===== src/rtl/cache_mem_arbiter_if.sv =====
// Cache-to-memory request bus plus the single-ported RAM bus it is served on.
// The arbiter takes the slave modport; caches and RAM model take the master side.
interface cache_mem_arbiter_if #(
  parameter int ADDR_W = 32,
  parameter int DATA_W = 32
);
  logic              iREN;
  logic [ADDR_W-1:0] iaddr;
  logic              dREN;
  logic              dWEN;
  logic [ADDR_W-1:0] daddr;
  logic [DATA_W-1:0] dstore;
  logic              iwait;
  logic              dwait;
  logic [DATA_W-1:0] iload;
  logic [DATA_W-1:0] dload;
  logic              ramREN;
  logic              ramWEN;
  logic [ADDR_W-1:0] ramaddr;
  logic [DATA_W-1:0] ramstore;
  logic [DATA_W-1:0] ramload;
  logic [1:0]        ramstate;
  logic              err;

  modport slave (
    input  iREN, iaddr, dREN, dWEN, daddr, dstore, ramload, ramstate,
    output iwait, dwait, iload, dload, ramREN, ramWEN, ramaddr, ramstore, err
  );

  modport master (
    output iREN, iaddr, dREN, dWEN, daddr, dstore, ramload, ramstate,
    input  iwait, dwait, iload, dload, ramREN, ramWEN, ramaddr, ramstore, err
  );
endinterface


===== src/rtl/cache_mem_arbiter.sv =====
// Arbitrates icache fetches and dcache reads/writes onto one RAM port, with a
// data-streak limit so a busy dcache cannot starve instruction fetch.
module cache_mem_arbiter #(
  parameter int ADDR_W      = 32,
  parameter int DATA_W      = 32,
  parameter int MAX_DSTREAK = 4,
  parameter int TIMEOUT     = 64
) (
  input logic               CLK,
  input logic               nRST,
  cache_mem_arbiter_if.slave bus
);
  localparam int SW = $clog2(MAX_DSTREAK + 1);
  localparam int TW = (TIMEOUT > 1) ? $clog2(TIMEOUT) : 1;

  localparam logic [1:0] RAM_ACCESS = 2'd2;
  localparam logic [1:0] RAM_ERROR  = 2'd3;

  typedef enum logic [1:0] {IDLE, DSERV, ISERV} state_t;

  state_t            state;
  logic [SW-1:0]     streak;
  logic [TW-1:0]     tmo;
  logic              err_q;
  logic [DATA_W-1:0] iload_q, dload_q;
  logic [DATA_W-1:0] iload_n, dload_n;

  logic d_req, d_live, i_live, live, rs_access, rs_error, done, fail;

  // "live" means the granted request is still asserted; a dropped request
  // aborts silently and never counts as a completion.
  assign d_req     = bus.dREN | bus.dWEN;
  assign d_live    = (state == DSERV) && d_req;
  assign i_live    = (state == ISERV) && bus.iREN;
  assign live      = d_live | i_live;
  assign rs_access = (bus.ramstate == RAM_ACCESS);
  assign rs_error  = (bus.ramstate == RAM_ERROR);
  assign done      = live && (rs_access || rs_error || (tmo == TW'(TIMEOUT - 1)));
  assign fail      = done && !rs_access;

  // NOTE: every output gets a default before the conditionals, so no path leaves
  // a signal unassigned and no latch is inferred.
  always_comb begin
    bus.ramREN   = i_live | (d_live & ~bus.dWEN);
    bus.ramWEN   = d_live & bus.dWEN;
    bus.ramaddr  = {ADDR_W{1'b0}};
    bus.ramstore = {DATA_W{1'b0}};
    if (d_live) begin
      bus.ramaddr = bus.daddr;
      if (bus.dWEN) bus.ramstore = bus.dstore;
    end else if (i_live) begin
      bus.ramaddr = bus.iaddr;
    end

    bus.iwait = !(i_live && done);
    bus.dwait = !(d_live && done);

    // Load data is presented in the completion cycle and held until the next one.
    iload_n = iload_q;
    dload_n = dload_q;
    if (i_live && done) iload_n = fail ? {DATA_W{1'b0}} : bus.ramload;
    if (d_live && done) begin
      if (fail)           dload_n = {DATA_W{1'b0}};
      else if (!bus.dWEN) dload_n = bus.ramload;
    end
  end

  assign bus.iload = iload_n;
  assign bus.dload = dload_n;
  assign bus.err   = err_q;

  // NOTE: sequential state uses non-blocking assignments only, so every register
  // samples the pre-edge values and the block order does not matter.
  always_ff @(posedge CLK) begin
    if (!nRST) begin
      // NOTE: the held load words are plain registers, not a RAM array, so they
      // reset to zero like the rest of the state.
      state   <= IDLE;
      streak  <= '0;
      tmo     <= '0;
      err_q   <= 1'b0;
      iload_q <= '0;
      dload_q <= '0;
    end else begin
      iload_q <= iload_n;
      dload_q <= dload_n;
      if (fail || (d_live && bus.dREN && bus.dWEN)) err_q <= 1'b1;

      case (state)
        IDLE: begin
          tmo <= '0;
          if (d_req && !(bus.iREN && (streak == SW'(MAX_DSTREAK)))) begin
            state  <= DSERV;
            streak <= bus.iREN ? streak + 1'b1 : '0;
          end else if (bus.iREN) begin
            state  <= ISERV;
            streak <= '0;
          end else begin
            streak <= '0;
          end
        end
        default: begin
          tmo <= tmo + 1'b1;
          if (!live || done) state <= IDLE;
        end
      endcase
    end
  end
endmodule


===== src/flat_wrapper.sv =====
// flat-port wrapper written by rule: the top's interface ports become plain ports
module cache_mem_arbiter_flat 
#(
  parameter int ADDR_W      = 32,
  parameter int DATA_W      = 32,
  parameter int MAX_DSTREAK = 4,
  parameter int TIMEOUT     = 64
)
  (CLK, nRST, bus_iREN, bus_iaddr, bus_dREN, bus_dWEN, bus_daddr, bus_dstore, bus_ramload, bus_ramstate, bus_iwait, bus_dwait, bus_iload, bus_dload, bus_ramREN, bus_ramWEN, bus_ramaddr, bus_ramstore, bus_err);
  cache_mem_arbiter_if #(.ADDR_W(ADDR_W), .DATA_W(DATA_W)) bus_i ();
  input logic CLK;
  input logic nRST;
  input wire logic [$bits(bus_i.iREN)-1:0] bus_iREN;
  input wire logic [$bits(bus_i.iaddr)-1:0] bus_iaddr;
  input wire logic [$bits(bus_i.dREN)-1:0] bus_dREN;
  input wire logic [$bits(bus_i.dWEN)-1:0] bus_dWEN;
  input wire logic [$bits(bus_i.daddr)-1:0] bus_daddr;
  input wire logic [$bits(bus_i.dstore)-1:0] bus_dstore;
  input wire logic [$bits(bus_i.ramload)-1:0] bus_ramload;
  input wire logic [$bits(bus_i.ramstate)-1:0] bus_ramstate;
  output wire logic [$bits(bus_i.iwait)-1:0] bus_iwait;
  output wire logic [$bits(bus_i.dwait)-1:0] bus_dwait;
  output wire logic [$bits(bus_i.iload)-1:0] bus_iload;
  output wire logic [$bits(bus_i.dload)-1:0] bus_dload;
  output wire logic [$bits(bus_i.ramREN)-1:0] bus_ramREN;
  output wire logic [$bits(bus_i.ramWEN)-1:0] bus_ramWEN;
  output wire logic [$bits(bus_i.ramaddr)-1:0] bus_ramaddr;
  output wire logic [$bits(bus_i.ramstore)-1:0] bus_ramstore;
  output wire logic [$bits(bus_i.err)-1:0] bus_err;
  assign bus_i.iREN = bus_iREN;
  assign bus_i.iaddr = bus_iaddr;
  assign bus_i.dREN = bus_dREN;
  assign bus_i.dWEN = bus_dWEN;
  assign bus_i.daddr = bus_daddr;
  assign bus_i.dstore = bus_dstore;
  assign bus_i.ramload = bus_ramload;
  assign bus_i.ramstate = bus_ramstate;
  assign bus_iwait = bus_i.iwait;
  assign bus_dwait = bus_i.dwait;
  assign bus_iload = bus_i.iload;
  assign bus_dload = bus_i.dload;
  assign bus_ramREN = bus_i.ramREN;
  assign bus_ramWEN = bus_i.ramWEN;
  assign bus_ramaddr = bus_i.ramaddr;
  assign bus_ramstore = bus_i.ramstore;
  assign bus_err = bus_i.err;
  cache_mem_arbiter #(.ADDR_W(ADDR_W), .DATA_W(DATA_W), .MAX_DSTREAK(MAX_DSTREAK), .TIMEOUT(TIMEOUT)) u_core (.CLK(CLK), .nRST(nRST), .bus(bus_i));
endmodule

===== config.mk =====
export PLATFORM = asap7
export DESIGN_NAME = cache_mem_arbiter_flat
export DESIGN_NICKNAME = d
export VERILOG_FILES = /design/src/rtl/cache_mem_arbiter_if.sv /design/src/rtl/cache_mem_arbiter.sv /design/src/flat_wrapper.sv
export SDC_FILE = /design/constraint.sdc
export NUM_CORES = 1
export LEC_CHECK = 0
export BUFFER_PORTS_ARGS = -buffer_cell BUFx4_ASAP7_75t_R
export CAP_MARGIN = 30
export CORE_MARGIN = 2
export CORE_UTILIZATION = 42
export CORNER = BC
export DETAILED_ROUTE_END_ITERATION = 10
export GPL_ROUTABILITY_DRIVEN = 0
export GPL_TIMING_DRIVEN = 0
export PLACE_DENSITY_LB_ADDON = 0.12
export SYNTH_ARGS = -nofsm -noshare
export SYNTH_HDL_FRONTEND = slang
export SYNTH_SLANG_ARGS = --single-unit

===== constraint.sdc =====
# times in ps, capacitances in fF
create_clock -name CLK -period 188 [get_ports CLK]
set_input_delay 28.2 -clock CLK [delete_from_list [all_inputs] [get_ports CLK]]
set_output_delay 28.2 -clock CLK [all_outputs]
set_load 1 [all_outputs]

* Word level (Yosys, flattened, before mapping)
Index checks and enable logic that the tools add are counted.
Storage, ports and cells: output and inout bits 133, bits in registers 76, logic and storage cells 60
Cells by class: equal/unequal tests 7, add/sub/neg operators 2, reduce and logical (&&, ||, !) cells 23, bitwise logic cells 7, muxes and demuxes 15
Operator list (count):
- $mux 32 | 9
- $logic_and 1x1->1 | 10
- $mux 2 | 4
- $add 6x1->6 const B | 1
- $eq 2x2->1 const B | 3
- $eq 6x6->1 const B | 1
- $mux 3 | 2
- $logic_not 1->1 | 5
- $logic_or 1x1->1 | 4
- $add 3x1->3 const B | 1
- $eq 3x3->1 const B | 1
- $ne 3x2->1 const B | 1
- $or 1x1->1 | 3
- $and 1x1->1 | 2
- $eq 2x1->1 const B | 1
- $logic_not 2->1 | 1
- $not 1->1 | 2
- $reduce_and 2->1 | 1
- $reduce_bool 2->1 | 1
- $reduce_or 2->1 | 1

* Depth between registers and ports, before layout
Gate-level depths: netlist (run 1).
depth in word-level cells 7, mapped depth 7

* Least setup slack after synthesis (run 1)
OpenSTA, ideal clock, no wires.
kind flip-flop to output port, from register u_core.tmo[0], to output bus_dload[10], path slack -17.0 ps, data required time 159.8 ps, arrival time 176.8 ps, buffers on the path 2, cell stages (with the launch flop) 7, cell sequence DFFHQNx1 OR5x1 OAI21x1 BUFx4f NAND3x2 BUFx2 AO22x1
On the way: cells in the longest elaborated chain, start to end 6
RTL lines:
- start, declared | line cache_mem_arbiter.sv:23 | logic [TW-1:0] tmo;
- start signal, assigned | line cache_mem_arbiter.sv:103 | tmo <= tmo + 1'b1;
- $eq 6x6->1 * | line cache_mem_arbiter.sv:38 | assign done = live && (rs_access || rs_error || (tmo == TW'(TIMEOUT - 1)));
- $logic_or 1x1->1 * | line cache_mem_arbiter.sv:38
- $logic_and 1x1->1 * | line cache_mem_arbiter.sv:38
- $logic_and 1x1->1 | line cache_mem_arbiter.sv:39 | assign fail = done && !rs_access;
- $mux 32 | line cache_mem_arbiter.sv:63 | if (fail) dload_n = {DATA_W{1'b0}};
- $mux 32 * | line cache_mem_arbiter.sv:62 | if (d_live && done) begin
- end, declared | line flat_wrapper.sv:24 | output wire logic [$bits(bus_i.dload)-1:0] bus_dload;
Mark *: on every way between the ends. The rest lies on a longest branch, timed or not.

* Final worst setup path (run 1)
from register u_core.tmo[0], to output bus_dload[12]
The elaborated chain is that of the path after synthesis.

==> out/qor.yml, run 1 <==
cts:
  cts.clk_slew.worst_paths_ps: 17
  cts_buffers: 9
  cts_root_buffer: "BUFx4"
  cts_max_path_buffers: 2
  cts_tree: "built"
  cts.sinks: 76
  clkLatencyLatePin_ps: 47
  cts_max_level: 3
synth:
  synth_area_leader_cell: "DFFHQNx1"
  yosysWarnings: 1
  ys_ff_latch: 76
  mappedNetlistArea_um2: 61.0
  yosysTopAreaCellShare: 0.363
  synth-seq-area-share: 0.363
  postSynthAreaPerCell_um2: 0.129
  synthTopCellsByArea: "DFFHQNx1, AO22x1, AO32x1"
  synthCells: 473
  synth_cell_types: 24
  synth_nets: 608
drt:
  wl_per_cell_um: 2.85
  wl_um: 2590
  wl_m2_um: 884
  drt_iter0_drc: 160
  wl_m4_um: 380
  drc_errors: 0
  maxUsedRoutingLayer: "M5"
  vias: 6473
  dr.pass1.iters: 3
  antenna_left: 0
  route.m3.wl_um: 1170
  viasPerCell: 7.13
critical_path:
  r2r_end: "u_core.dload_q[22]$_SDFF_PN0_"
  reg2reg_from: "u_core.tmo[0]$_SDFF_PP0_"
  critPathCaptureType: "output pin"
  worstPathMaxFanout: 10
  crit_arrival_ps: 231
  r2r_setup_slack_ps: -0.4
  path_common_cell: "BUFx6f"
  slowest_stage: "DFFHQNx1"
  cp-start-kind: "flip-flop"
  crit_chain: "OR5x1, OAI21x1, BUFx6f, NAND3x2, BUFx6f, AO22x1, BUFx4"
  path_class: "flip-flop to output pin"
  max_stage_delay_ps: 39
  cp.required_ps: 160
  reg2regPathDepth: 7
job:
  drv_cap: 0
place:
  hpwl_um: 1930
  placed_area_um2: 90.8
  port_buffers: 266
  dp_cells: 827
pwr:
  netSwitchingFraction: 0.268
  ir_drop_uv: 4360
  power.leakage_nw: 85.0
  pwr-share-comb: 0.303
  seqPwrFrac: 0.437
  p_int_mw: 1.05
  p_switching_mw: 0.382
  cellPowerDensity_nw_per_um2: 13400
  power.total_mw: 1.43
  pwr-share-clk: 0.260
outcome:
  status: "finished with violations"
  violations: "negative setup slack"
sta:
  period_share: 1.38
  final_max_slew_viol_count: 0
  fin_ws_ps: -70.9
  setup-violations-final: 133
  hold_slack_ps: 3.96
  max_freq_mhz: 3860
  slew_headroom: 0.852
  rsz0062_at_grt: "true"
  hold_viol: 0
  worst_pin_slew_ps: 47.3
  skew_ps: 2.16
  layout_min_cycle_time_ps: 259
final_layout:
  drive_above_1_share: 0.677
  fin_nets: 950
  design_area_um2: 107
  area_growth_pct: 75.2
  stdcell_count: 908
  n_antenna_cell: 0
floorplanning:
  die_x_um: 16.1
  core_area_um2: 142
  die_y_um: 16.1
  ios: 268
  initial_utilization: 0.428
  rows: 44
  design.die.area_um2: 258
min_path:
  hp-start: "bus_ramload[31]"
  min_path_cells: 2
  min_path_type: "primary input to flip-flop"
  min_delay_worst_endpoint: "u_core.dload_q[31]$_SDFF_PN0_"
global_route:
  gr-total-overflow: 0
  grt_pass1_wl_um: 3710
  grtUsageTotal: 0.115
  grt_max_degree: 13
  grt_pass1_vias: 6029
## per-stage QoR
stage | TNS, ps | setup slack (ps) | util
final | -6610 | -70.9 | 0.751
after global placement | -3874 | -55.2 | 0.638
after CTS | -6662 | -71.1 | 0.743
after global routing | -7479 | -78.8 | 0.751
after detailed placement | -4028 | -55.3 | 0.638
after floorplan | -818 | -13.8 | -
## cell usage after synthesis
library cell  number
BUFx2             42
NAND2x1            7
OR3x1              3
DFFHQNx1          76
AO32x1            33
OR4x1              2
AND3x1            10
AO21x1             3
AND2x2            37
NAND3x2            1
INVx1             42
OA211x2            1
OA21x2            34
AOI21x1           33
OR2x2             34
AO22x1            64
OAI21x1            3
AND4x1            34
XOR2x2             4
OR5x1              1
BUFx3              6
OA31x2             1
AND3x2             1
BUFx4f             1
## final cells by class
class,count,area [µm²]
tap,88,2.57
inverter,42,1.85
timing repair buffer,332,36.8
clock inverter,4,0.292
buffer,46,5.64
fill,655,35.5
clock buffer,12,1.18
multi-input combinational,308,36.4
sequential,76,22.2
## cell usage in the layout, fill, tap and decap left out, drive strengths merged, types with 4 or more instances in the layout
cell type	synthesis	final
OR2	34	34
AND4	34	34
OA21	34	34
AND2	37	37
INV	42	46
BUF	49	390
AO22	64	64
XOR2	4	4
AND3	11	12
AO32	33	33
DFFHQN	76	76
NAND2	7	7
AOI21	33	33
## power by group through the flow
stage	clock [mW]	sequential, mW	combinational, mW
after floorplan	0	0.647	0.124
after global placement	0	0.647	0.306
after detailed placement	0	0.648	0.309
after CTS	0.371	0.623	0.418
after global routing	0.393	0.623	0.445
final	0.371	0.623	0.433
## state kept, by name, summed over array words and instances (netlist names)
signal	count
u_core.dload_q	32
u_core.iload_q	32
u_core.streak	3
u_core.state	2
u_core.bus.err	1
u_core.tmo	6
## logic make-up after synthesis
| family | after synthesis | synth area share |
|---|---|---|
| xor gates and xnor gates | 4 | 0.0105 |
| buffers and inverters | 91 | 0.0908 |
| DFF | 76 | 0.363 |
| and+or+nand+nor | 130 | 0.199 |
| AOI/OAI and AO/OA | 172 | 0.336 |
## per-layer routing
metal | vias up | global-route usage
M6 | 0 | 0
M7 | - | 0
M2 | 3413 | 0.220
M5 | 0 | 0.0450
M3 | 518 | 0.221
M4 | 130 | 0.0779
M1 | 2412 | -
## worst max-delay path, delay by kind of cell (launching register included)
kind / cells / cell delay, ps
buffers and inverters: 3 / 56
AOI/OAI and AO/OA: 2 / 32
and+or+nand+nor: 2 / 53
DFF: 1 / 39
## worst max path at each step
stage                                  start            end  depth (start not counted)
finish              u_core.tmo[0]$_SDFF_PP0_  bus_dload[12]                          7
global route        u_core.tmo[0]$_SDFF_PP0_  bus_dload[12]                          7
CTS                 u_core.tmo[4]$_SDFF_PP0_   bus_dload[8]                          7
detailed placement                  bus_dWEN  bus_dload[14]                          8
global placement                    bus_dWEN  bus_dload[14]                          8
floorplan           u_core.tmo[0]$_SDFF_PP0_  bus_iload[10]                          6
## what timing repair did
item	CTS	global route
cloned	10	1
setup buffers	24	5
pin swaps	38	14
endpoints found under the hold margin	31	0
endpoints found under the setup margin	183	162
hold buffers	31	0
gates resized for setup	276	60
Power figures use the tool's default switching activity.
==> run 2: changes to the inputs <==
CORE_UTILIZATION = 47   (was 42)
clock period = 280 ps   (was 188 ps; I/O delays follow)
==> out/qor.yml, run 2 (same netlist as run 1, synthesis figures left out) <==
sta:
  slew_headroom: 0.844  # -0.00789
  final_max_slew_viol_count: 0  # unchanged
  fin_ws_ps: -1.53  # +69.4 ps
  setup-violations-final: 17  # -87%
  hold_viol: 0  # unchanged
  layout_min_cycle_time_ps: 282
  period_share: 1.01
  max_freq_mhz: 3550
  fin_setup_tns_ps: -12.3  # +6598 ps
  rsz0062_at_grt: "true"
  worst_pin_slew_ps: 49.8  # +2.53 ps
  skew_ps: 2.32  # +0.157 ps
global_route:
  grtUsageTotal: 0.111  # -0.00349
  grt_pass1_wl_um: 3330  # -10%
  gr-total-overflow: 0  # unchanged
  grt_pass1_vias: 5417  # -10%
  grt_max_degree: 12  # -1
critical_path:
  path_common_cell: "BUFx6f"
  r2r_end: "u_core.dload_q[22]$_SDFF_PN0_"
  crit_family: "buffers and inverters"
  crit_arrival_ps: 240  # +9 ps
  reg2reg_from: "u_core.tmo[0]$_SDFF_PP0_"
  cp.required_ps: 238  # +78 ps
  critPathCaptureType: "output pin"
  crit_chain: "OR5x1, OAI21x1, BUFx6f, NAND3x2, BUFx6f, AO22x1, BUFx4"
  slowest_stage: "DFFHQNx2"
  crit_buf_inv: 3  # unchanged
  max_stage_delay_ps: 44  # +5 ps
  worstPathMaxFanout: 10  # unchanged
  reg2regPathDepth: 8  # +1
  cp-start-kind: "flip-flop"
  r2r_setup_slack_ps: 69  # +69 ps
  path_class: "flip-flop to output pin"
final_layout:
  area_growth_pct: 55.7
  design_area_um2: 95.0  # -11%
  multi_input_area_um2: 33.8  # -7.1%
  n_antenna_cell: 0  # unchanged
  drive_above_1_share: 0.606  # -0.0706
  final_util: 0.756  # +0.00593
  final_common_cell: "BUFx4"
  fill_cells: 644  # -1.7%
  top_regs: "u_core.dload_q (32), u_core.iload_q (32), u_core.tmo (6)"
  fin_nets: 898  # -5.5%
  seq_area_um2: 22.2  # about the same
  final_cell_mix: "BUFx4, DFFHQNx1, AO22x1"
drt:
  drc_errors: 0  # unchanged
  vias: 6085  # -6.0%
  drt_iter0_drc: 190  # +19%
  wl_m4_um: 402  # +5.8%
  dr.pass1.iters: 4  # +1
  route.m3.wl_um: 982  # -16%
  wl_um: 2280  # -12%
  antenna_left: 0  # unchanged
  wl_per_cell_um: 2.69  # -5.7%
  wl_m2_um: 801  # -9.4%
  viasPerCell: 7.17  # +0.54%
cts:
  cts_max_path_buffers: 2  # unchanged
  cts.sinks: 76  # unchanged
  cts.clk_slew.worst_paths_ps: 17  # about the same
  cts_max_level: 3  # unchanged
  cts_buffers: 9  # unchanged
  clkLatencyLatePin_ps: 47  # about the same
  cts_tree: "built"
  cts_root_buffer: "BUFx4"
outcome:
  status: "finished with violations"
  violations: "negative setup slack"
pwr:
  power.leakage_nw: 68.6  # -19%
  power.total_mw: 0.942  # -34%
  cellPowerDensity_nw_per_um2: 9920  # -26%
  ir_drop_uv: 3790  # -13%
place:
  placed_area_um2: 90.5  # -0.32%
  port_buffers: 266  # unchanged
  pre_cts_slack_ps: 12.7  # +67.9 ps
  hpwl_um: 1890  # -1.9%
floorplanning:
  ios: 268  # unchanged
  die_x_um: 15.4  # -4.1%
  design.die.area_um2: 237  # -8.0%
  core_area_um2: 126  # -12%
  rows: 41  # -6.8%
  initial_utilization: 0.486  # +0.0576
  die_y_um: 15.4  # -4.1%
min_path:
  min_path_type: "primary input to flip-flop"
  min_delay_worst_endpoint: "u_core.dload_q[14]$_SDFF_PN0_"
  hp-start: "bus_ramload[14]"
  min_path_cells: 2  # unchanged
job:
  drv_cap: 0  # unchanged
[run 2: cell types whose count changed in the layout (fill, tap and decap cells not counted), moves of 16 or more]
cell and change:
AND2x2 +28, AND2x4 -28, AO22x1 +35, AO22x2 -35
BUFx2 -16, BUFx4 +67, BUFx6f -78
[run 2: final cells by class]
| type | instances | area share |
|---|---|---|
| repair buffers | 278 | 0.300 |
| inverters | 42 | 0.0195 |
| multi-input cells | 307 | 0.356 |
| plain buffers | 49 | 0.0467 |
| clock buffers | 15 | 0.0198 |
| flip-flops and latches | 76 | 0.234 |
| well taps | 82 | 0.0252 |
[run 2: through the flow]
stage               instances  hold WS [ps]
floorplan                 473          43.7
global placement          821          44.8
detailed placement        821          45.2
CTS                       846          11.3
global route              849          9.94
finish                    849          12.2
[run 2: per-layer routing]
metal / part of all wire / track usage / vias to the layer above
M4: 0.18 / 0.0912 / 114
M1: - / - / 2305
M5: 0.042 / 0.0327 / 0
M3: 0.43 / 0.201 / 514
M7: 0 / 0 / -
M2: 0.35 / 0.225 / 3152
M6: 0 / 0 / 0
[run 2: worst max path at each step]
stage,cells after the start,start,slack [ps],to
CTS,7,u_core.tmo[0]$_SDFF_PP0_,-2,bus_dload[0]
global placement,8,bus_dWEN,12,bus_dload[20]
detailed placement,8,bus_dWEN,13,bus_dload[20]
global route,7,u_core.tmo[0]$_SDFF_PP0_,-7,bus_dload[17]
finish,7,u_core.tmo[0]$_SDFF_PP0_,-2,bus_dload[27]
floorplan,6,u_core.tmo[0]$_SDFF_PP0_,61,bus_dload[10]
[run 2: what timing repair did]
item                                    in CTS  in global routing
hold buffers                                 0                  0
cloned                                       1                  0
pin swaps                                    2                  1
setup buffers                                9                  3
hold endpoints to repair                     0                  0
gates resized for setup                     29                 27
endpoints found under the setup margin      74                 74
[run 2: power by group]
| part | internal [mW] | total, mW | switching, mW |
|---|---|---|---|
| registers | 0.416 | 0.419 | 0.00323 |
| logic | 0.135 | 0.218 | 0.0826 |
| clock network | 0.166 | 0.305 | 0.139 |
[run 2: worst reg2reg max path, delay by kind of cell (launching register included)]
kind | cells | stage delay [ps]
buffers and inverters | 4 | 69
DFF | 1 | 44
AOI/OAI and AO/OA | 2 | 41
and+or+nand+nor | 2 | 56
==> run 3: changes to the inputs <==
SETUP_SLACK_MARGIN = 15.0   (was unset)
TNS_END_PERCENT = 1   (was unset)
clock period = 260 ps   (was 280 ps; I/O delays follow)
==> out/qor.yml, run 3 (same netlist as run 1, synthesis figures left out) <==
outcome:
  status: "finished with violations"
  violations: "negative setup slack"
sta:
  slew_headroom: 0.844  # about the same
  skew_ps: 2.22  # -0.0993 ps
  layout_min_cycle_time_ps: 279
  max_freq_mhz: 3590
  setup-violations-final: 64  # +47
  hold_viol: 0  # unchanged
  final_max_slew_viol_count: 0  # unchanged
  fin_ws_ps: -18.8  # -17.3 ps
  period_share: 1.07
  worst_pin_slew_ps: 49.8  # +0.0233 ps
  rsz0062_at_grt: "true"
drt:
  wl_um: 2300  # +0.57%
  wl_m2_um: 798  # -0.37%
  drc_errors: 0  # unchanged
  dr.pass1.iters: 4  # unchanged
  antenna_left: 0  # unchanged
  wl_m4_um: 407  # +1.2%
  drt_iter0_drc: 140  # -26%
  wl_per_cell_um: 2.70  # +0.57%
  vias: 6139  # +0.89%
  viasPerCell: 7.23  # +0.89%
  route.m3.wl_um: 992  # +1.0%
cts:
  cts_max_path_buffers: 2  # unchanged
  cts_root_buffer: "BUFx4"
  cts.sinks: 76  # unchanged
  hold_buffers: 0  # unchanged
  cts_max_level: 3  # unchanged
  cts.clk_slew.worst_paths_ps: 18  # about the same
  cts_tree: "built"
  cts_buffers: 9  # unchanged
  clkLatencyLatePin_ps: 47  # about the same
final_layout:
  multi_input_area_um2: 33.9  # +0.39%
  top_regs: "u_core.dload_q (32), u_core.iload_q (32), u_core.tmo (6)"
  final_cell_mix: "BUFx4, DFFHQNx1, AO22x1"
  area_growth_pct: 57.2
  final_common_cell: "BUFx4"
  fin_nets: 898  # unchanged
  fill_cells: 635  # -1.4%
  n_antenna_cell: 0  # unchanged
  design_area_um2: 95.9  # +0.97%
  drive_above_1_share: 0.618  # +0.0117
  seq_area_um2: 22.2  # unchanged
global_route:
  grt_pass1_wl_um: 3330  # about the same
  grt_max_degree: 12  # unchanged
  gr-total-overflow: 0  # unchanged
  grt_pass1_vias: 5410  # -0.13%
  grtUsageTotal: 0.111  # about the same
critical_path:
  reg2reg_from: "u_core.tmo[0]$_SDFF_PP0_"
  worstPathMaxFanout: 10  # unchanged
  r2r_end: "u_core.dload_q[4]$_SDFF_PN0_"
  r2r_setup_slack_ps: 49  # -20 ps
  cp-start-kind: "flip-flop"
  crit_family: "buffers and inverters"
  crit_chain: "OR5x1, OAI21x1, BUFx6f, NAND3x2, BUFx6f, AO22x1, BUFx4"
  crit_buf_inv: 3  # unchanged
  max_stage_delay_ps: 44  # about the same
  cp.required_ps: 221  # -17 ps
  path_common_cell: "BUFx6f"
  path_class: "flip-flop to output pin"
  critPathCaptureType: "output pin"
  reg2regPathDepth: 8  # unchanged
  crit_arrival_ps: 240  # about the same
  slowest_stage: "DFFHQNx2"
floorplanning:
  initial_utilization: 0.486  # unchanged
  core_area_um2: 126  # unchanged
  design.die.area_um2: 237  # unchanged
  die_x_um: 15.4  # unchanged
  die_y_um: 15.4  # unchanged
  ios: 268  # unchanged
  rows: 41  # unchanged
place:
  pre_cts_slack_ps: -1.31  # -14.0 ps
  placed_area_um2: 90.5  # unchanged
  hpwl_um: 1890  # unchanged
  port_buffers: 266  # unchanged
pwr:
  cellPowerDensity_nw_per_um2: 10700  # +7.7%
  power.leakage_nw: 70.1  # +2.2%
  ir_drop_uv: 4080  # +7.7%
min_path:
  min_path_type: "primary input to flip-flop"
  min_delay_worst_endpoint: "u_core.dload_q[14]$_SDFF_PN0_"
  hp-start: "bus_ramload[14]"
  min_path_cells: 2  # unchanged
job:
  drv_cap: 0  # unchanged
## run 3: where the power goes
| group | switching (mW) | total (mW) | leakage, nW | internal [mW] |
|---|---|---|---|---|
| Combinational | 0.0915 | 0.244 | 56.0 | 0.152 |
| Sequential | 0.00348 | 0.451 | 12.6 | 0.448 |
| Clock | 0.150 | 0.329 | 1.54 | 0.179 |
| Total | 0.245 | 1.02 | 70.1 | 0.779 |
## run 3: metal layers
layer / vias up / share of wire / GRT usage
M7: - / 0 / 0
M6: 0 / 0 / 0
M5: 0 / 0.043 / 0.0326
M4: 108 / 0.18 / 0.0914
M3: 544 / 0.43 / 0.201
M2: 3182 / 0.35 / 0.225
M1: 2305 / - / -
## run 3: layout make-up
type	instances	area share
buffer	49	0.0529
clock buffer	15	0.0196
inverter	42	0.0193
multi-input combinational	307	0.354
sequential	76	0.231
tap	82	0.0249
timing repair buffer	278	0.298
## run 3: per-stage QoR
step | TNS (ps) | power (mW) | hold WS [ps] | utilization | cells
after floorplan | 0 | 0.557 | 41.6 | - | 473
after global placement | -2.28 | 0.688 | 44.8 | 0.721 | 821
after detailed placement | -1.32 | 0.690 | 45.2 | 0.721 | 821
after CTS | -974 | 1.01 | 8.35 | 0.752 | 846
after global routing | -1288 | 1.05 | 6.94 | 0.764 | 849
final | -881 | 1.02 | 9.17 | 0.764 | 849
## run 3: worst max-delay path by stage
stage,start,slack [ps],to,depth (start not counted)
2_1_floorplan,u_core.tmo[0]$_SDFF_PP0_,44,bus_dload[10],6
3_3_place_gp,bus_dWEN,-2,bus_dload[20],8
3_5_place_dp,bus_dWEN,-1,bus_dload[20],8
4_1_cts,u_core.tmo[0]$_SDFF_PP0_,-19,bus_dload[0],7
5_1_grt,u_core.tmo[0]$_SDFF_PP0_,-24,bus_dload[27],7
6_report,u_core.tmo[0]$_SDFF_PP0_,-19,bus_dload[27],7
## run 3: repair_timing
item,in CTS,in global routing
setup buffers,9,3
pin swaps,3,9
endpoints found under the hold margin,0,0
resized for setup,45,41
cloned,1,0
endpoints found under the setup margin,128,115
